The PDK used here is ASAP7 with modified .lib files: the timing, capacitance and power values were changed, while the .lef, .gds and wire RC files are unchanged. All results below are for the modified .lib, and differ from what the original PDK gives.

## src/rtl/ask_fsk_pkg.sv

```systemverilog
// Shared types and constants for the ASK/FSK serial transmitter.
package ask_fsk_pkg;

  localparam int MSG_W      = 5;   // message width in bits
  localparam int BIT_CYCLES = 64;  // clocks per transmitted bit

  localparam logic MODE_ASK = 1'b0;  // on/off keying
  localparam logic MODE_FSK = 1'b1;  // binary frequency-shift keying

  typedef enum logic [1:0] {
    IDLE,
    TX,
    WAIT_REL
  } state_t;

endpackage

```

## src/rtl/ask_fsk_tx_top_carrier_gen.sv

```systemverilog
// Toggling square-wave generator. A restart forces the wave high and clears
// the half-period counter; otherwise, while enabled, the wave toggles every
// half_period clocks. Restart has priority over a coincident toggle.
module carrier_gen (
  input  logic       clk,
  input  logic       rst,
  input  logic       restart,
  input  logic [4:0] half_period,
  input  logic       enable,
  output logic       wave
);

  logic [4:0] hcnt;

  // Half-period counter and wave register; restart beats toggle.
  // NOTE: sequential state is written with non-blocking assignments only, so
  // every register samples the pre-edge values regardless of statement order.
  always_ff @(posedge clk or posedge rst) begin
    if (rst) begin
      hcnt <= '0;
      wave <= 1'b0;
    end else if (restart) begin
      hcnt <= '0;
      wave <= 1'b1;
    end else if (enable) begin
      if (hcnt == half_period - 5'd1) begin
        hcnt <= '0;
        wave <= ~wave;
      end else begin
        hcnt <= hcnt + 5'd1;
      end
    end
  end

endmodule

```

## src/rtl/ask_fsk_tx_top.sv

```systemverilog
// ASK/FSK serial transmitter: latches a message on a send request and shifts
// it out MSB first, one bit per BIT_CYCLES clocks, as a keyed square wave.
module ask_fsk_tx_top
  import ask_fsk_pkg::*;
(
  input  logic             clk,
  input  logic             rst,
  input  logic             send,
  input  logic [2:0]       cnt,
  input  logic [MSG_W-1:0] msg,
  input  logic             mode,
  output logic             out
);

  localparam int TW = $clog2(BIT_CYCLES);
  localparam int IW = $clog2(MSG_W);

  state_t           state, state_nxt;
  logic             armed;
  logic [MSG_W-1:0] sh_msg;
  logic             sh_mode;
  logic [2:0]       sh_cnt;
  logic [TW-1:0]    bit_timer;
  logic [IW-1:0]    bit_idx;

  logic       start, bit_end, last_bit, cur_bit, restart, in_tx, wave;
  logic [3:0] h;
  logic [4:0] half_period;

  assign in_tx    = (state == TX);
  assign start    = (state == IDLE) && (send == 1'b1) && armed;
  assign bit_end  = in_tx && (bit_timer == TW'(BIT_CYCLES - 1));
  assign last_bit = (bit_idx == '0);
  assign cur_bit  = sh_msg[bit_idx];
  assign restart  = start || bit_end;

  // Base half-period H = cnt+1; the FSK slow tone for a '0' bit uses 2H.
  assign h           = {1'b0, sh_cnt} + 4'd1;
  assign half_period = (sh_mode == MODE_FSK && !cur_bit) ? {h, 1'b0} : {1'b0, h};

  // State register.
  always_ff @(posedge clk or posedge rst) begin
    if (rst) state <= IDLE;
    else     state <= state_nxt;
  end

  // Next-state logic: one frame per send assertion, release required to re-arm.
  // NOTE: the default assignment first keeps this block free of inferred latches.
  always_comb begin
    state_nxt = state;
    case (state)
      IDLE:     if (start) state_nxt = TX;
      TX:       if (bit_end && last_bit) state_nxt = WAIT_REL;
      WAIT_REL: if (send == 1'b0) state_nxt = IDLE;
      default:  state_nxt = IDLE;
    endcase
  end

  // Shadow registers, bit timer, bit index and re-arm flag.
  always_ff @(posedge clk or posedge rst) begin
    if (rst) begin
      sh_msg    <= '0;
      sh_mode   <= MODE_ASK;
      sh_cnt    <= '0;
      bit_timer <= '0;
      bit_idx   <= '0;
      armed     <= 1'b1;
    end else if (start) begin
      sh_msg    <= msg;
      sh_mode   <= mode;
      sh_cnt    <= cnt;
      bit_timer <= '0;
      bit_idx   <= IW'(MSG_W - 1);
      armed     <= 1'b0;
    end else if (in_tx) begin
      if (bit_end) begin
        bit_timer <= '0;
        if (!last_bit) bit_idx <= bit_idx - 1'b1;
      end else begin
        bit_timer <= bit_timer + 1'b1;
      end
    end else if (state == WAIT_REL && send == 1'b0) begin
      armed <= 1'b1;
    end
  end

  carrier_gen u_carrier (
    .clk         (clk),
    .rst         (rst),
    .restart     (restart),
    .half_period (half_period),
    .enable      (in_tx),
    .wave        (wave)
  );

  // Registered output: carrier gated by ASK keying, forced low outside TX.
  always_ff @(posedge clk or posedge rst) begin
    if (rst) out <= 1'b0;
    else     out <= in_tx && wave && (sh_mode == MODE_FSK || cur_bit);
  end

endmodule

```

## config.mk

```make
export PLATFORM = asap7
export DESIGN_NAME = ask_fsk_tx_top
export DESIGN_NICKNAME = d
export VERILOG_FILES = /design/src/rtl/ask_fsk_pkg.sv /design/src/rtl/ask_fsk_tx_top_carrier_gen.sv /design/src/rtl/ask_fsk_tx_top.sv
export SDC_FILE = /design/constraint.sdc
export NUM_CORES = 1
export LEC_CHECK = 0
export ABC_AREA = 1
export BUFFER_PORTS_ARGS = -buffer_cell BUFx3_ASAP7_75t_R
export CORE_MARGIN = 1
export CORE_UTILIZATION = 31
export CORNER = WC
export CTS_CLUSTER_SIZE = 10
export DETAILED_ROUTE_END_ITERATION = 16
export PLACE_DENSITY_LB_ADDON = 0.3
export SYNTH_ARGS = -nofsm -noshare
export SYNTH_HDL_FRONTEND = slang
export SYNTH_HIERARCHICAL = 1
export SYNTH_MINIMUM_KEEP_SIZE = 0
export SYNTH_SLANG_ARGS = --single-unit
export WC_NLDM_LIB_FILES = /design/modified/asap7sc7p5t_AO_RVT_SS_nldm_211120.lib /design/modified/asap7sc7p5t_INVBUF_RVT_SS_nldm_220122.lib /design/modified/asap7sc7p5t_OA_RVT_SS_nldm_211120.lib /design/modified/asap7sc7p5t_SIMPLE_RVT_SS_nldm_211120.lib /design/modified/asap7sc7p5t_SEQ_RVT_SS_nldm_220123.lib
```

## constraint.sdc

```tcl
# times in ps, capacitances in fF
create_clock -name clk -period 280 [get_ports clk]
set_input_delay 42 -clock clk [delete_from_list [all_inputs] [get_ports clk]]
set_output_delay 42 -clock clk [all_outputs]
set_load 1 [all_outputs]
```

## asap7_excerpts/config.mk

```make
# From asap7/config.mk (excerpt)
# The design's config.mk overrides what is set with ?=.
export DONT_USE_CELLS          = *x1p*_ASAP7* *xp*_ASAP7*
export DONT_USE_CELLS          += SDF* ICG*
export IO_PLACER_H             ?= M4
export IO_PLACER_V             ?= M5
export PLACE_DENSITY ?= 0.60
export MIN_ROUTING_LAYER       ?= M2
export MIN_CLK_ROUTING_LAYER   ?= M4
export MAX_ROUTING_LAYER       ?= M7
```

## asap7_excerpts/tech.lef

```lef
# From asap7/lef/asap7_tech_1x_201209.lef (excerpt)
LAYER M1
  TYPE ROUTING ;
  DIRECTION VERTICAL ;
  PITCH 0.036 ;
  WIDTH 0.018 ;
END M1
LAYER M2
  TYPE ROUTING ;
  DIRECTION HORIZONTAL ;
  WIDTH 0.018 ;
  PITCH 0.045 0.036 ;
END M2
LAYER M3
  TYPE ROUTING ;
  DIRECTION VERTICAL ;
  PITCH 0.036 ;
  WIDTH 0.018 ;
END M3
LAYER M4
  TYPE ROUTING ;
  DIRECTION HORIZONTAL ;
  PITCH 0.048 ;
  WIDTH 0.024 ;
END M4
LAYER M5
  TYPE ROUTING ;
  DIRECTION VERTICAL ;
  PITCH 0.048 ;
  WIDTH 0.024 ;
END M5
LAYER M6
  TYPE ROUTING ;
  DIRECTION HORIZONTAL ;
  PITCH 0.064 ;
  WIDTH 0.032 ;
END M6
LAYER M7
  TYPE ROUTING ;
  DIRECTION VERTICAL ;
  PITCH 0.064 ;
  WIDTH 0.032 ;
  TYPE ROUTING ;
  DIRECTION VERTICAL ;
END M7
# From asap7/lef/asap7sc7p5t_28_R_1x_220121a.lef (excerpt)
SITE asap7sc7p5t
  CLASS CORE ;
  SIZE 0.054 BY 0.270 ;
END asap7sc7p5t
```

## asap7_excerpts/setRC.tcl

```tcl
# From asap7/setRC.tcl (excerpt)
# kohm/um and fF/um, for estimates until the routed wires are extracted.
set_layer_rc -layer M2 -resistance 4.62311E-02 -capacitance 1.84542E-01
set_layer_rc -layer M3 -resistance 3.63251E-02 -capacitance 1.53955E-01
set_layer_rc -layer M4 -resistance 2.03083E-02 -capacitance 1.89434E-01
set_layer_rc -layer M5 -resistance 1.93005E-02 -capacitance 1.71593E-01
set_layer_rc -layer M6 -resistance 1.18619E-02 -capacitance 1.76146E-01
set_layer_rc -layer M7 -resistance 1.25311E-02 -capacitance 1.47030E-01
set_wire_rc -signal -resistance 3.23151E-02 -capacitance 1.73323E-01
set_wire_rc -clock -resistance 5.13971E-02 -capacitance 1.44549E-01
```

## asap7_excerpts/modified/cells.lib

```liberty
/* Modified .lib (not the original ASAP7 values) */
/* An excerpt, not the whole library; the values are the modified ones that the flow read. Cells:
   for some kinds of gate, the type with the most total area after synthesis of the first run. Some
   cells of the worst setup path after synthesis of the first run are included. Delay tables are
   given for some arcs of that path, cut to the rows and columns near its slews and loads. Where
   several tables fit an arc's edges, the slowest sets its delay; tables that set no delay on this
   path are left out. Further tables are examples, with their first few index points only. All files
   have the units and conditions of the first. Other cells, attributes and tables are omitted. */
/* /design/modified/asap7sc7p5t_AO_RVT_SS_nldm_211120.lib (modified) */
library (asap7sc7p5t_AO_RVT_SS_nldm_211120) {
  delay_model : table_lookup;
  capacitive_load_unit (1,ff);
  leakage_power_unit : "1pW";
  time_unit : "1ps";
  voltage_unit : "1V";
  input_threshold_pct_fall : 50;
  input_threshold_pct_rise : 50;
  nom_voltage : 0.63;
  output_threshold_pct_fall : 50;
  output_threshold_pct_rise : 50;
  slew_lower_threshold_pct_fall : 10;
  slew_lower_threshold_pct_rise : 10;
  slew_upper_threshold_pct_fall : 90;
  slew_upper_threshold_pct_rise : 90;
  lu_table_template (delay_template_7x7_x1) {
    variable_1 : input_net_transition;
    variable_2 : total_output_net_capacitance;
  }
  cell (AOI21x1_ASAP7_75t_R) {
    area : 0.11664;
    leakage_power () {
      value : 1754.51;
    }
    pin (Y) {
      direction : output;
      function : "(!A1 * !B) + (!A2 * !B)";
      max_capacitance : 23.04;
      timing () {
        related_pin : "A1";
        timing_sense : negative_unate;
        timing_type : combinational;
        cell_fall (delay_template_7x7_x1) {
          index_1 ("5, 10, 20");
          index_2 ("0.72, 1.44, 2.88");
          values ( \
            "7.50808, 9.69619, 14.0193", \
            "8.61002, 10.8138, 15.2053", \
            "10.8648, 13.1162, 17.3539" \
          );
        }
      }
    }
    pin (A1) {
      direction : input;
      capacitance : 0.689732;
    }
    pin (A2) {
      direction : input;
      capacitance : 0.593186;
    }
    pin (B) {
      direction : input;
      capacitance : 0.714454;
    }
  }
}
/* /design/modified/asap7sc7p5t_INVBUF_RVT_SS_nldm_220122.lib (modified) */
library (asap7sc7p5t_INVBUF_RVT_SS_nldm_211120) {
  lu_table_template (delay_template_7x7_x1) {
    variable_1 : input_net_transition;
    variable_2 : total_output_net_capacitance;
  }
  cell (BUFx6f_ASAP7_75t_R) {
    area : 0.1458;
    leakage_power () {
      value : 10070.7;
    }
    pin (Y) {
      direction : output;
      function : "A";
      max_capacitance : 184.32;
      timing () {
        related_pin : "A";
        timing_sense : positive_unate;
        timing_type : combinational;
        cell_rise (delay_template_7x7_x1) {
          index_1 ("5, 10");
          index_2 ("2.88, 5.76");
          values ( \
            "12.3201, 14.5928", \
            "13.4612, 15.7726" \
          );
        }
      }
    }
    pin (A) {
      direction : input;
      capacitance : 0.83943;
    }
  }
  cell (INVx1_ASAP7_75t_R) {
    area : 0.04374;
    leakage_power () {
      value : 1294.1;
    }
    pin (Y) {
      direction : output;
      function : "!A";
      max_capacitance : 46.08;
      timing () {
        related_pin : "A";
        timing_sense : negative_unate;
        timing_type : combinational;
        cell_rise (delay_template_7x7_x1) {
          index_1 ("40, 80, 160");
          index_2 ("0.72, 1.44");
          values ( \
            "14.5207, 19.3149", \
            "19.2455, 25.9211", \
            "25.2073, 34.4599" \
          );
        }
      }
    }
    pin (A) {
      direction : input;
      capacitance : 0.381986;
    }
  }
}
/* /design/modified/asap7sc7p5t_OA_RVT_SS_nldm_211120.lib (modified) */
library (asap7sc7p5t_OA_RVT_SS_nldm_211120) {
  lu_table_template (delay_template_7x7_x1) {
    variable_1 : input_net_transition;
    variable_2 : total_output_net_capacitance;
  }
  cell (OAI21x1_ASAP7_75t_R) {
    area : 0.11664;
    leakage_power () {
      value : 2844.72;
    }
    pin (Y) {
      direction : output;
      function : "(!A1 * !A2) + (!B)";
      max_capacitance : 46.08;
      timing () {
        related_pin : "A1";
        timing_sense : negative_unate;
        timing_type : combinational;
        cell_rise (delay_template_7x7_x1) {
          index_1 ("5, 10, 20");
          index_2 ("0.72, 1.44");
          values ( \
            "11.0318, 14.4455", \
            "12.0617, 15.4591", \
            "14.2703, 17.6763" \
          );
        }
      }
    }
    pin (A1) {
      direction : input;
      capacitance : 0.853439;
    }
    pin (A2) {
      direction : input;
      capacitance : 0.725725;
    }
    pin (B) {
      direction : input;
      capacitance : 0.969075;
    }
  }
}
/* /design/modified/asap7sc7p5t_SIMPLE_RVT_SS_nldm_211120.lib (modified) */
library (asap7sc7p5t_SIMPLE_RVT_SS_nldm_211120) {
  lu_table_template (delay_template_7x7_x1) {
    variable_1 : input_net_transition;
    variable_2 : total_output_net_capacitance;
  }
  power_lut_template (power_template_7x7_x1) {
    variable_1 : input_transition_time;
    variable_2 : total_output_net_capacitance;
  }
  cell (AND3x1_ASAP7_75t_R) {
    area : 0.08748;
    leakage_power () {
      value : 1432.41;
    }
    pin (Y) {
      direction : output;
      function : "(A * B * C)";
      max_capacitance : 46.08;
      timing () {
        related_pin : "A";
        timing_sense : positive_unate;
        timing_type : combinational;
        cell_rise (delay_template_7x7_x1) {
          index_1 ("5, 10, 20");
          index_2 ("0.72, 1.44, 2.88");
          values ( \
            "20.0651, 23.7152, 30.0476", \
            "20.8225, 24.4511, 30.8016", \
            "22.5586, 26.1979, 32.5439" \
          );
        }
      }
    }
    pin (A) {
      direction : input;
      capacitance : 0.499288;
    }
    pin (B) {
      direction : input;
      capacitance : 0.465131;
    }
    pin (C) {
      direction : input;
      capacitance : 0.464412;
    }
  }
  cell (NAND2x1_ASAP7_75t_R) {
    area : 0.08748;
    leakage_power () {
      value : 1346.27;
    }
    pin (Y) {
      direction : output;
      function : "(!A) + (!B)";
      max_capacitance : 46.08;
      internal_power () {
        related_pin : "B";
        rise_power (power_template_7x7_x1) {
          index_1 ("5, 10, 20");
          index_2 ("0.72, 1.44");
          values ( \
            "0.113029, 0.116564", \
            "0.108387, 0.112813", \
            "0.104782, 0.10717" \
          );
        }
      }
    }
    pin (A) {
      direction : input;
      capacitance : 0.656678;
    }
    pin (B) {
      direction : input;
      capacitance : 0.656355;
    }
  }
  cell (NAND2x2_ASAP7_75t_R) {
    area : 0.1458;
    pin (Y) {
      direction : output;
      function : "(!A) + (!B)";
      max_capacitance : 92.16;
      timing () {
        related_pin : "B";
        timing_sense : negative_unate;
        timing_type : combinational;
        cell_fall (delay_template_7x7_x1) {
          index_1 ("40, 80, 160");
          index_2 ("1.44, 2.88");
          values ( \
            "11.0307, 14.1742", \
            "14.1283, 18.4747", \
            "17.7603, 23.7345" \
          );
        }
      }
    }
    pin (A) {
      direction : input;
      capacitance : 1.27177;
    }
    pin (B) {
      direction : input;
      capacitance : 1.35677;
    }
  }
  cell (NOR2x1_ASAP7_75t_R) {
    area : 0.08748;
    leakage_power () {
      value : 1393.11;
    }
    pin (Y) {
      direction : output;
      function : "(!A * !B)";
      max_capacitance : 46.08;
      timing () {
        related_pin : "B";
        timing_sense : negative_unate;
        timing_type : combinational;
        cell_rise (delay_template_7x7_x1) {
          index_1 ("5, 10, 20");
          index_2 ("0.72, 1.44, 2.88");
          values ( \
            "6.46012, 8.97513, 13.8684", \
            "7.15267, 9.67897, 14.6115", \
            "8.75231, 11.261, 16.2292" \
          );
        }
      }
      internal_power () {
        related_pin : "B";
        rise_power (power_template_7x7_x1) {
          index_1 ("5, 10, 20");
          index_2 ("0.72, 1.44, 2.88");
          values ( \
            "0.179063, 0.181669, 0.1831", \
            "0.174262, 0.177388, 0.180003", \
            "0.170389, 0.172932, 0.176836" \
          );
        }
      }
    }
    pin (A) {
      direction : input;
      capacitance : 0.658143;
    }
    pin (B) {
      direction : input;
      capacitance : 0.668958;
    }
  }
  cell (OR2x2_ASAP7_75t_R) {
    area : 0.08748;
    pin (Y) {
      direction : output;
      function : "(A) + (B)";
      max_capacitance : 92.16;
      timing () {
        related_pin : "B";
        timing_sense : positive_unate;
        timing_type : combinational;
        cell_rise (delay_template_7x7_x1) {
          index_1 ("10, 20");
          index_2 ("1.44, 2.88, 5.76");
          values ( \
            "15.292, 18.2569, 23.7407", \
            "17.3008, 20.2904, 25.7382" \
          );
        }
      }
    }
    pin (A) {
      direction : input;
      capacitance : 0.345315;
    }
    pin (B) {
      direction : input;
      capacitance : 0.355379;
    }
  }
  cell (OR3x1_ASAP7_75t_R) {
    area : 0.08748;
    leakage_power () {
      value : 1598.31;
    }
    pin (Y) {
      direction : output;
      function : "(A) + (B) + (C)";
      max_capacitance : 46.08;
    }
    pin (A) {
      direction : input;
      capacitance : 0.400901;
    }
    pin (B) {
      direction : input;
      capacitance : 0.372959;
    }
    pin (C) {
      direction : input;
      capacitance : 0.37334;
    }
  }
  cell (TIEHIx1_ASAP7_75t_R) {
    area : 0.04374;
    leakage_power () {
      value : 1.44451;
    }
    pin (H) {
      direction : output;
      function : "1";
    }
  }
  cell (XOR2x1_ASAP7_75t_R) {
    area : 0.17496;
    pin (Y) {
      direction : output;
      function : "(A * !B) + (!A * B)";
      max_capacitance : 46.08;
      timing () {
        related_pin : "B";
        timing_sense : positive_unate;
        timing_type : combinational;
        when : "!A";
        cell_fall (delay_template_7x7_x1) {
          index_1 ("20, 40");
          index_2 ("0.72, 1.44, 2.88");
          values ( \
            "29.8629, 32.3984, 36.2907", \
            "34.8914, 37.2155, 41.1288" \
          );
        }
      }
    }
    pin (A) {
      direction : input;
      capacitance : 0.985306;
    }
    pin (B) {
      direction : input;
      capacitance : 0.990689;
    }
  }
  cell (XOR2x2_ASAP7_75t_R) {
    area : 0.16038;
    leakage_power () {
      value : 6451.4;
    }
    pin (Y) {
      direction : output;
      function : "(A * !B) + (!A * B)";
      max_capacitance : 92.16;
    }
    pin (A) {
      direction : input;
      capacitance : 0.593078;
    }
    pin (B) {
      direction : input;
      capacitance : 0.630809;
    }
  }
}
/* /design/modified/asap7sc7p5t_SEQ_RVT_SS_nldm_220123.lib (modified) */
library (asap7sc7p5t_SEQ_RVT_SS_nldm_220123) {
  lu_table_template (delay_template_7x7) {
    variable_1 : input_net_transition;
    variable_2 : total_output_net_capacitance;
  }
  power_lut_template (passive_power_template_7x1) {
    variable_1 : input_transition_time;
  }
  cell (DFFASRHQNx1_ASAP7_75t_R) {
    area : 0.37908;
    leakage_power () {
      value : 7448.17;
    }
    pin (QN) {
      direction : output;
      function : "IQN";
      max_capacitance : 46.08;
      timing () {
        related_pin : "CLK";
        timing_sense : non_unate;
        timing_type : rising_edge;
        cell_fall (delay_template_7x7) {
          index_1 ("5, 10");
          index_2 ("1.44, 2.88");
          values ( \
            "69.0678, 79.9984", \
            "70.4947, 81.4275" \
          );
        }
      }
    }
    pin (CLK) {
      direction : input;
      capacitance : 0.351525;
      internal_power () {
        when : "(!D * !RESETN * !SETN * !QN)";
        rise_power (passive_power_template_7x1) {
          index_1 ("5, 10");
          values ( \
            "0.184673, 0.183306" \
          );
        }
      }
    }
    pin (D) {
      direction : input;
      capacitance : 0.427527;
    }
    pin (RESETN) {
      direction : input;
      capacitance : 0.57026;
    }
    pin (SETN) {
      direction : input;
      capacitance : 0.831392;
    }
    ff (IQN,IQNN) {
      clear : "!SETN";
      clocked_on : "CLK";
      next_state : "!D";
      preset : "!RESETN";
    }
  }
}
```

(results with the modified .lib)
======== The excerpt's cells in the synthesized netlist of the first run ========
cells by type
  library cell                   count  area of all instances (um^2)
  DFFASRHQNx1                    28     10.614
  NOR2x1                         54     4.724
  NAND2x1                        19     1.662
  AOI21x1                        14     1.633
  BUFx6f                         11     1.604
  INVx1                          29     1.268
  AND3x1                         7      0.612
  OAI21x1                        5      0.583
  XOR2x2                         3      0.481
  XOR2x1                         2      0.350
  NAND2x2                        2      0.292
  OR3x1                          2      0.175
  OR2x2                          1      0.087
  TIEHIx1                        2      0.087
  types not in the excerpt (11)  36     4.287
  all cells                      215    28.460

======== Cell delays on the worst setup path before layout of the first run ========
Ideal clock, no wire load.
launch
  path type ............................... register -> register
  clock arrival at the launching flip-flop .. 0.0 ps
arcs
  library cell  arc        edges         input slew (ps)  fanout  load (fF)  cell delay (ps)  output arrival (ps)
  DFFASRHQNx1   CLK to QN  rise to fall  0.0              5       2.67       77.0             77.0
  INVx1         A to Y     fall to rise  44.6             2       0.95       16.7             93.6
  OR2x2         B to Y     rise to rise  19.4             1       0.66       15.6             109.2
  NAND2x1       A to Y     rise to fall  6.9              1       0.69       6.8              116.0
  AOI21x1       A1 to Y    fall to rise  8.6              6       4.23       25.9             141.8
  NAND2x2       B to Y     rise to fall  47.5             4       2.84       14.9             156.7
  NOR2x1        B to Y     fall to rise  16.6             1       0.67       8.0              164.7
  NOR2x1        B to Y     rise to fall  12.3             4       4.34       16.3             181.0
  XOR2x1        B to Y     fall to fall  27.0             1       0.67       31.4             212.4
  NOR2x1        B to Y     fall to rise  16.6             1       0.64       7.9              220.4
  NOR2x1        A to Y     rise to fall  9.6              1       0.67       7.1              227.4
  NOR2x1        B to Y     fall to rise  7.7              1       0.68       6.7              234.1
  AOI21x1       A1 to Y    rise to fall  9.0              3       2.87       14.9             249.0
  NOR2x2        B to Y     fall to rise  23.2             5       3.93       13.7             262.7
  NOR2x1        B to Y     rise to fall  19.5             1       1.35       9.9              272.6
  NOR2x2        B to Y     fall to rise  11.5             1       0.43       5.7              278.3
at the end point
  data arrival time ....................... 278.3 ps
  required time ........................... 255.5 ps
  path slack .............................. -22.8 ps

(results with the modified .lib)
==> results.py, run 1 <==
metrics = {
    "outcome": {
        "status": "finished, violations left",
        "violations": "setup timing",
    },
    "floorplan": {
        "start_util_pct": 31.69,
        "die_h_um": 11.58,
        "num_io_pins": 13,
        "dieArea_um2": 134.1,
        "fp-row-count": 35,
        "dieWidth_um": 11.58,
        "coreArea_um2": 89.81,
    },
    "finish": {
        "area_growth_pct": 17.93,
        "fill_cells": 463,
        "antennaDiodeCount": 0,
        "final_cells": 339,
        "nNetsFinal": 283,
        "drive_above_1_share_pct": 23.79,
    },
    "clock_tree": {
        "cts_buffers": 3,
        "clk_latency_ps": 43,
        "root_buffer": "BUFx2",
        "clkTransAtPathRegs_ps": 39,
        "cts_max_path_buffers": 2,
        "cts_tree": "done",
        "htreeDepth": 1,
        "cts_num_sinks": 28,
    },
    "synth": {
        "synthArstFlopShare_pct": 100.0,
        "syn-cell-area_um2": 28.46,
        "synthTopCellsByArea": "DFFASRHQNx1, NOR2x1, NAND2x1, AOI21x1, BUFx6f",
        "synth.top_cells.by_count": "NOR2x1, INVx1, DFFASRHQNx1",
        "yosysTopAreaCell": "DFFASRHQNx1",
        "avgSynthCellArea_um2": 0.1324,
        "synthCells": 215,
        "synth.distinct_cells": 25,
        "ys_ff_latch": 28,
        "synth-seq-area-share_pct": 37.30,
        "yosysTopAreaCellShare_pct": 37.30,
        "synth_flop_cell": "DFFASRHQNx1",
        "ys_warn_count": 33,
        "synth_most_common_cell": "NOR2x1",
    },
    "global_routing": {
        "grt_pass1_vias": 1618,
        "grt_pass1_wl_um": 713,
        "gr-total-overflow": 0,
        "grt.total_usage_pct": 3.957,
        "grt_max_degree": 20,
        "grt_busiest_layer": "M2",
        "use_m4_pct": 1.397,
        "grt_util_m3_pct": 7.315,
        "grtUsagem2_pct": 9.962,
    },
    "worst_setup_path": {
        "worst_path_most_repeated_cell": "NOR2x1",
        "crit_chain": "BUFx3, INVx2, OR2x2, NAND2x1, AOI21x1, BUFx3, AOI21x1, NOR2x1, NOR3x2, INVx2, NOR2x1, NOR3x1, NOR2x1, AOI21x1, NOR2x2, NOR2x1",
        "cp.arrival_ps": 323,
        "cp-start-kind": "flop",
        "cp.required_ps": 300,
        "critPathBufInv": 4,
        "crit_slowest_cell": "DFFASRHQNx1",
        "critical_path_class": "reg2reg",
        "max_stage_delay_ps": 69,
        "cp_top_family": "simple AND/OR/NAND/NOR gates",
        "worstSetupEndpointType": "flop",
        "cp_max_fo": 6,
        "regToRegSetupSlack_ps": -23,
    },
    "sta": {
        "rsz0062_at_grt": "yes",
        "fin_crit_sh_pct": 108.4,
        "setup_viol": 6,
        "slew_headroom_pct": 70.94,
        "worst_slack_ps": -23.40,
        "max_freq_ghz": 3.296,
        "hold_ws_ps": 6.728,
        "drv_slew": 0,
        "fin_crit_ps": 303.4,
        "clock_skew_ps": 5.571,
        "worst_slew_pin_slew_ps": 92.98,
        "hold_violations": 0,
    },
    "worst_hold_path": {
        "hp-class": "in2reg",
    },
    "pwr": {
        "leakagePower_nw": 494.4,
        "ir_drop_mv": 2.205,
        "power.density_nw_per_um2": 7056,
    },
    "detailed_routing": {
        "routedWlPerCell_um": 1.180,
        "dr.pass1.iters": 3,
        "drtAntennaViolNets": 0,
        "drc_errors": 0,
        "drtIter0Drc": 20,
        "viasPerCell": 4.994,
        "wl_um": 400,
        "vias": 1693,
    },
    "placed_design": {
        "place.gp.congestion": 0.5099,
        "hpwl_um": 329.6,
        "numPortBuffers": 12,
        "place_inst": 332,
    },
    "flow_run": {
        "maxCapViolations": 0,
    },
}
## cell families after synthesis
logic type | Yosys count | share of synthesized area (%)
simple gates | 100 | 34.78
buf+inv | 47 | 11.78
compound gates | 32 | 12.30
flops | 28 | 37.30
xor+xnor | 6 | 3.535
other cells | 2 | 0.3074
## per-stage QoR
step	util, %	setup TNS, ps	instance area (µm²)	power [mW]	worst slack (ps)
6_report	37.37	-124.8	33.56	0.2368	-23.40
5_1_grt	37.37	-216.9	33.56	0.2508	-40.28
4_1_cts	37.37	-126.7	33.56	0.2397	-23.97
3_5_place_dp	36.72	-103.7	32.98	0.2086	-21.92
3_3_place_gp	36.72	-78.34	32.98	0.2082	-16.92
2_1_floorplan	-	-65.77	29.73	0.1960	-15.29
## report_power, final
group	internal (mW)	switching (mW)	total [mW]
Sequential	0.0839	0.0116	0.0957
Combinational	0.0556	0.0554	0.111
Clock	0.00669	0.0231	0.0298
## worst register-to-register path: cells and delay by family (launching register included)
kind / cells / stage delay (ps)
buffers and inverters: 4 / 60
flip-flops: 1 / 69
AO/OA/AOI/OAI: 3 / 53
AND/OR/NAND/NOR: 9 / 98
## sequential cells by signal (all words and copies together) (netlist names)
signal          count
bit_idx             3
out                 1
sh_mode             1
state               2
bit_timer           6
armed               1
sh_cnt              3
u_carrier/hcnt      5
u_carrier/wave      1
sh_msg              5
## cells in the final DEF, fill, tap and decap left out, types with 4 or more instances in the layout
cell type	n
TIEHIx1	28
NOR3x1	9
OAI21x1	5
AND3x1	6
BUFx2	4
INVx1	27
BUFx3	36
NOR2x2	4
AOI21x1	14
INVx2	6
NOR2x1	52
DFFASRHQNx1	28
AO21x1	12
NAND2x1	19
## per-layer routing
layer,wire (µm),vias to the layer above
M1,-,723
M2,188,922
M3,183,42
M4,23,6
M5,5,0
M6,0,0
M7,0,-
## path summary, 6_finish.rpt
check	start	to	cells past startpoint
max reg2reg	bit_idx[1]	u_carrier/hcnt[4]	16
max	bit_idx[1]	u_carrier/hcnt[4]	16
min in group asynchronous	rst	u_carrier/hcnt[1]	3
min	cnt[1]	sh_cnt[1]	2
max in group asynchronous	rst	bit_idx[2]	4
min reg2reg	bit_timer[5]	bit_timer[5]	1
## cell type report
type	instances	area, µm²	area share (%)
clock buffers	3	0.2187	0.6516
inverters	35	1.706	5.083
multi-input cells	138	14.54	43.31
flip-flops and latches	28	10.61	31.62
well taps	70	2.041	6.082
tie cells	28	1.225	3.649
repair buffers	37	3.222	9.600
## what timing repair did
action	4_1_cts	5_1_grt
setup buffers	3	0
hold endpoints to repair	3	0
setup endpoints to repair	6	6
pin swaps	5	3
hold buffers	1	0
resized for setup	2	0
Note: power is estimated with default switching activity, not from simulation.
==> run 2: changes to the inputs <==
--- a/config.mk
+++ b/config.mk
@@ -5,7 +5,6 @@
 export SDC_FILE = /design/constraint.sdc
 export NUM_CORES = 1
 export LEC_CHECK = 0
-export ABC_AREA = 1
 export BUFFER_PORTS_ARGS = -buffer_cell BUFx3_ASAP7_75t_R
 export CORE_MARGIN = 1
 export CORE_UTILIZATION = 31
(results with the modified .lib)
==> run 2 against run 1 <==
Net effect: the flow still finishes with violations (setup timing); non-clock buffer count increased by 13; synthesized cell count is 8.8% lower; global-route usage increased by 0.72 points; routed wire length grew 12%; largest cell class unchanged.
==> results.py, run 2 <==
metrics = {
    "clock_tree": {
        "cts.repair.resized": 0,
        "htreeDepth": 1,
        "clkTransAtPathRegs_ps": 39,
        "cts_tree": "done",
        "root_buffer": "BUFx2",
        "cts_buffers": 3,
        "cts_max_path_buffers": 2,
        "cts_num_sinks": 28,
        "clk_latency_ps": 42,
    },
    "finish": {
        "final-seq-area_um2": 10.61,
        "largestRegisters": "bit_timer: 6 flops, sh_msg: 5 flops, u_carrier/hcnt: 5 flops",
        "final_common_cell": "BUFx3",
        "top_register": "bit_timer",
        "antennaDiodeCount": 0,
        "drive_above_1_share_pct": 35.38,
        "fill_cells": 433,
        "largest_reg_flops": 6,
        "nNetsFinal": 273,
        "mostFrequentLayoutCells": "BUFx3, DFFASRHQNx1, TIEHIx1",
        "multiInputGateArea_um2": 12.99,
        "area_growth_pct": 23.36,
    },
    "placed_design": {
        "dp_slack_ps": -97.89,
        "numPortBuffers": 12,
        "place.gp.congestion": 0.5136,
        "hpwl_um": 350.2,
    },
    "worst_setup_path": {
        "worstSetupEndpointType": "flop",
        "worst_path_most_repeated_cell": "AO21x1",
        "crit_chain": "AND2x4, AO21x1, AO221x1, AO21x1, OA211x2, OR3x1, OR4x1, OA21x2, AO21x1, OA211x2",
        "crit_cells": 10,
        "cp.required_ps": 319,
        "critPathLaunch": "bit_idx[1]",
        "reg2regPathDepth": 10,
        "max_stage_delay_ps": 89,
        "cp-start-kind": "flop",
        "cp.arrival_ps": 420,
        "crit_slowest_cell": "DFFASRHQNx1",
        "timing.rr.start": "bit_idx[1]",
        "cp_top_family": "compound AO/OA/AOI/OAI gates",
        "setup.worst_path.end": "u_carrier/hcnt[4]",
        "cp_max_fo": 5,
        "r2r_end": "u_carrier/hcnt[4]",
        "critPathBufInv": 0,
        "critical_path_class": "reg2reg",
        "regToRegSetupSlack_ps": -101,
    },
    "detailed_routing": {
        "drtIter0Drc": 56,
        "routedWlPerCell_um": 1.377,
        "drc_errors": 0,
        "wl_m4_um": 22,
        "dr.pass1.iters": 3,
        "wl_um": 449,
        "viasPerCell": 5.730,
        "wl_m3_um": 230,
        "drtAntennaViolNets": 0,
        "wl_m2_um": 187,
        "vias": 1868,
    },
    "synth": {
        "ys_ff_latch": 28,
        "avgSynthCellArea_um2": 0.1350,
        "synth_most_common_cell": "DFFASRHQNx1",
        "synth_flop_cell": "DFFASRHQNx1",
        "synth.distinct_cells": 31,
        "synth.top_cells.by_count": "DFFASRHQNx1, INVx1, NAND2x1",
        "synthArstFlopShare_pct": 100.0,
        "yosysTopAreaCell": "DFFASRHQNx1",
        "syn-cell-area_um2": 26.46,
        "synthTopCellsByArea": "DFFASRHQNx1, NAND2x1, OA21x2, OR3x1, INVx1",
        "synthCells": 196,
        "synth-seq-area-share_pct": 40.11,
        "yosysTopAreaCellShare_pct": 40.11,
        "ys_warn_count": 33,
    },
    "floorplan": {
        "coreArea_um2": 81.79,
        "dieWidth_um": 11.24,
        "die_h_um": 11.24,
        "num_io_pins": 13,
        "start_util_pct": 32.35,
        "dieArea_um2": 126.3,
        "fp-row-count": 33,
    },
    "global_routing": {
        "grt_pass1_vias": 1764,
        "grt_max_degree": 23,
        "gr-total-overflow": 0,
        "grt.total_usage_pct": 4.677,
        "grt_pass1_wl_um": 774,
    },
    "pwr": {
        "finalPower_mw": 0.5556,
        "leakagePower_nw": 521.5,
        "power.density_nw_per_um2": 17020,
        "ir_drop_mv": 4.374,
    },
    "sta": {
        "fin_crit_ps": 381.1,
        "worst_slew_pin_slew_ps": 64.75,
        "fin_crit_sh_pct": 136.1,
        "setup_viol": 6,
        "drv_slew": 0,
        "setup_tns_ps": -585.8,
        "slew_headroom_pct": 79.76,
        "clock_skew_ps": 4.333,
        "worst_slack_ps": -101.1,
        "hold_violations": 0,
        "max_freq_ghz": 2.624,
        "rsz0062_at_grt": "yes",
    },
    "flow_run": {
        "maxCapViolations": 0,
    },
    "outcome": {
        "violations": "setup timing",
        "status": "finished, violations left",
    },
    "worst_hold_path": {
        "hp-class": "in2reg",
    },
}
## run 2: changes by cell type in the layout (fill, tap and decap cells not counted), moves of 6 or more
cell     before  now
NOR2x1       52    8
OA21x2        0   14
BUFx3        36   48
OR3x1         2   14
AOI21x1      14    5
NOR3x1        9    0
OR4x1         0    7
AND2x2        2    8
INVx2         6    0
## run 2: metrics by stage
stage / utilization [%] / hold WS, ps / instance area [µm²] / instances
finish: 39.91 / 12.61 / 32.64 / 326
global route: 39.91 / 8.505 / 32.64 / 326
CTS: 39.91 / 9.915 / 32.64 / 326
detailed placement: 39.20 / 51.43 / 32.06 / 319
global placement: 39.20 / 51.84 / 32.06 / 319
floorplan: - / 32.44 / 27.60 / 222
## run 2: layout make-up
cell class / count / share of cell area [%]
clock buffers: 4 / 1.027
inverters: 26 / 3.484
multi-input cells: 124 / 39.79
flip-flops and latches: 28 / 32.51
well taps: 66 / 5.895
tie cells: 28 / 3.752
repair buffers: 50 / 13.53
## run 2: worst register-to-register path, delay by kind of cell (launching register included)
family           cells  stage delay [ps]
flip-flops           1               89
AO/OA/AOI/OAI        7              202
AND/OR/NAND/NOR      3               86
## run 2: how the worst min path moves through the flow
stage                start                 to  slack (ps)  depth (start not counted)
detailed placement     rst     u_carrier/wave          51                          2
global route        msg[1]          sh_msg[1]           9                          2
global placement       rst     u_carrier/wave          52                          2
finish              msg[1]          sh_msg[1]          13                          2
CTS                 msg[1]          sh_msg[1]          10                          2
floorplan              rst  u_carrier/hcnt[0]          32                          1
## run 2: cells by family after synthesis
logic type,count (synthesis),share of synthesized area (%)
buffers and inverters,42,10.47
xor gates and xnor gates,8,5.069
DFF,28,40.11
and+or+nand+nor,72,25.12
AOI/OAI and AO/OA,44,18.90
other,2,0.3306
## run 2: routing by layer
metal  track usage, %  up-vias  part of all wire [%]
M7                  0        -                     0
M6                  0        0                     0
M5             0.9718        0                   2.0
M4              1.388       10                   4.9
M3              9.757       46                    51
M2              10.55     1066                    42
M1                  -      746                     -
## run 2: timing repair
item                                    4_1_cts  5_1_grt
endpoints found under the setup margin        6        6
setup buffers                                 2        0
hold endpoints to repair                      6        0
hold buffers                                  1        0
pin swaps                                     4        5
## run 2: where the power goes
group          switching [mW]  internal (mW)  leakage (nW)
clock network          0.0236         0.0105          8.39
registers              0.0284          0.129           128
logic                   0.140          0.223           385
total                   0.192          0.363           522
==> run 3: changes to the inputs <==
--- a/config.mk
+++ b/config.mk
@@ -6,12 +6,14 @@
 export NUM_CORES = 1
 export LEC_CHECK = 0
 export BUFFER_PORTS_ARGS = -buffer_cell BUFx3_ASAP7_75t_R
+export CORE_ASPECT_RATIO = 2
 export CORE_MARGIN = 1
 export CORE_UTILIZATION = 31
 export CORNER = WC
 export CTS_CLUSTER_SIZE = 10
 export DETAILED_ROUTE_END_ITERATION = 16
 export PLACE_DENSITY_LB_ADDON = 0.3
+export SLEW_MARGIN = 20
 export SYNTH_ARGS = -nofsm -noshare
 export SYNTH_HDL_FRONTEND = slang
 export SYNTH_HIERARCHICAL = 1
(results with the modified .lib)
==> run 3 against run 2 <==
Net effect: the flow still finishes with violations (setup timing); largest cell class unchanged; global-route usage about the same; critical path type unchanged; largest power group unchanged; register-to-register slack improved by 9 ps; core utilization is 0.18 points higher; routed wire length increased by 3.8%; sequential power about the same; die area is 1.8% higher; via count is the same.
==> results.py, run 3 (synthesis results as in run 2) <==
metrics = {
    "outcome": {
        "status": "finished, violations left",
        "violations": "setup timing",
    },
    "global_routing": {
        "grt_pass1_wl_um": 771,
        "gr-total-overflow": 0,
        "grt.total_usage_pct": 4.712,
        "grt_pass1_vias": 1775,
        "grt_max_degree": 23,
    },
    "floorplan": {
        "start_util_pct": 31.51,
        "num_io_pins": 13,
        "coreArea_um2": 83.98,
        "fp-row-count": 48,
        "die_h_um": 15.07,
        "dieArea_um2": 128.6,
        "dieWidth_um": 8.533,
    },
    "pwr": {
        "power_switching_mw": 0.1947,
        "power.density_nw_per_um2": 16740,
        "swShare_pct": 34.55,
        "power_frac_comb_pct": 65.4,
        "p_int_mw": 0.3683,
        "ir_drop_mv": 3.570,
        "power_frac_clock_pct": 6.8,
        "seqPwrFrac_pct": 27.8,
        "leakagePower_nw": 527.7,
    },
    "sta": {
        "worst_slack_ps": -91.65,
        "hold_violations": 0,
        "drv_slew": 0,
        "max_freq_ghz": 2.691,
        "fin_crit_sh_pct": 132.7,
        "fin_crit_ps": 371.7,
        "clock_skew_ps": 3.195,
        "worst_slew_pin_slew_ps": 65.93,
        "slew_headroom_pct": 79.40,
        "setup_tns_ps": -525.3,
        "setup_viol": 6,
        "rsz0062_at_grt": "yes",
    },
    "clock_tree": {
        "clkTransAtPathRegs_ps": 25,
        "cts.repair.resized": 0,
        "cts_tree": "done",
        "cts_max_path_buffers": 2,
        "htreeDepth": 1,
        "root_buffer": "BUFx4",
        "clk_latency_ps": 46,
        "cts_num_sinks": 28,
        "cts_buffers": 3,
    },
    "finish": {
        "top_register": "bit_timer",
        "largest_reg_flops": 6,
        "area_growth_pct": 27.22,
        "design_area_um2": 33.67,
        "final_util_pct": 40.09,
        "fill_cells": 413,
        "antennaDiodeCount": 0,
        "final-seq-area_um2": 10.61,
        "mostFrequentLayoutCells": "BUFx3, DFFASRHQNx1, TIEHIx1",
        "largestRegisters": "bit_timer: 6 flops, sh_msg: 5 flops, u_carrier/hcnt: 5 flops",
        "nNetsFinal": 274,
        "final_common_cell": "BUFx3",
        "multiInputGateArea_um2": 12.99,
        "drive_above_1_share_pct": 35.63,
    },
    "detailed_routing": {
        "drtIter0Drc": 24,
        "dr.pass1.iters": 4,
        "drtAntennaViolNets": 0,
        "wl_um": 466,
        "viasPerCell": 5.232,
        "routedWlPerCell_um": 1.305,
        "vias": 1868,
        "drc_errors": 0,
    },
    "worst_setup_path": {
        "worstSetupEndpointType": "flop",
        "cp-start-kind": "flop",
        "max_stage_delay_ps": 65,
        "worst_path_most_repeated_cell": "AO21x1",
        "cp.required_ps": 321,
        "crit_chain": "BUFx3, AND2x4, AO21x1, AO221x1, AO21x1, OA211x2, OR3x1, OR4x1, OA21x2, AO21x1, OA211x2",
        "cp_max_fo": 5,
        "cp.arrival_ps": 412,
        "cp_top_family": "compound AO/OA/AOI/OAI gates",
        "critPathBufInv": 1,
        "crit_slowest_cell": "DFFASRHQNx1",
        "critical_path_class": "reg2reg",
    },
    "placed_design": {
        "placed_area_um2": 32.76,
        "numPortBuffers": 12,
        "hpwl_um": 354,
        "place.gp.congestion": 0.5087,
    },
    "worst_hold_path": {
        "hp-class": "in2reg",
    },
    "flow_run": {
        "maxCapViolations": 0,
    },
}
[run 3: changes by cell type in the layout (fill, tap and decap cells not counted)]
cell / delta
BUFx2: -3
BUFx3: +1
BUFx4: +3
BUFx4f: -1
INVx4: +1
[run 3: path summary, 6_finish.rpt]
path | start | end | slack (ps) | cells after the start
worst max-delay path | bit_idx[1] | u_carrier/hcnt[4] | -92 | 11
worst min-delay path | cnt[0] | sh_cnt[0] | 14 | 2
worst max register to register | bit_idx[1] | u_carrier/hcnt[4] | -92 | 11
worst min register to register | state[1] | state[1] | 71 | 2
max in group asynchronous | rst | armed | 221 | 4
min in group asynchronous | rst | u_carrier/wave | 14 | 3
[run 3: final cells by class]
class	instances	share of cell area [%]
Multi-Input combinational cell	124	38.59
Sequential cell	28	31.53
Timing Repair Buffer	51	13.38
Tap cell	96	8.315
Tie cell	28	3.638
Inverter	26	3.378
Clock buffer	3	0.9095
Clock inverter	1	0.2599
[run 3: power groups by stage]
stage | Combinational [mW] | Sequential, mW | Clock [mW]
3_3_place_gp | 0.349 | 0.157 | 0
5_1_grt | 0.389 | 0.159 | 0.0422
4_1_cts | 0.366 | 0.157 | 0.0405
6_report | 0.369 | 0.157 | 0.0384
3_5_place_dp | 0.354 | 0.157 | 0
2_1_floorplan | 0.319 | 0.160 | 0
[run 3: per-stage QoR]
stage,hold slack [ps],total power [mW],worst slack [ps],instances
CTS,12.05,0.5636,-91.44,356
global route,11.78,0.5904,-98.97,357
finish,13.91,0.5636,-91.65,357
detailed placement,50.61,0.5111,-90.51,347
global placement,50.50,0.5063,-84.67,347
floorplan,32.44,0.4794,-117.0,222
[run 3: routing by layer]
| metal | wire, µm | up-vias | share of wire, % | global-route usage (%) |
|---|---|---|---|---|
| M7 | 0 | - | 0 | 0 |
| M6 | 0 | 0 | 0 | 0 |
| M5 | 8 | 0 | 1.7 | 1.424 |
| M4 | 32 | 7 | 6.9 | 1.146 |
| M3 | 246 | 81 | 53 | 10.00 |
| M2 | 179 | 1032 | 38 | 10.22 |
| M1 | - | 748 | - | - |
[run 3: timing repair]
| action | 4_1_cts | 5_1_grt |
|---|---|---|
| hold buffers | 1 | 0 |
| hold endpoints to repair | 3 | 0 |
| setup buffers | 4 | 1 |
| pin swaps | 5 | 2 |
| endpoints found under the setup margin | 6 | 6 |
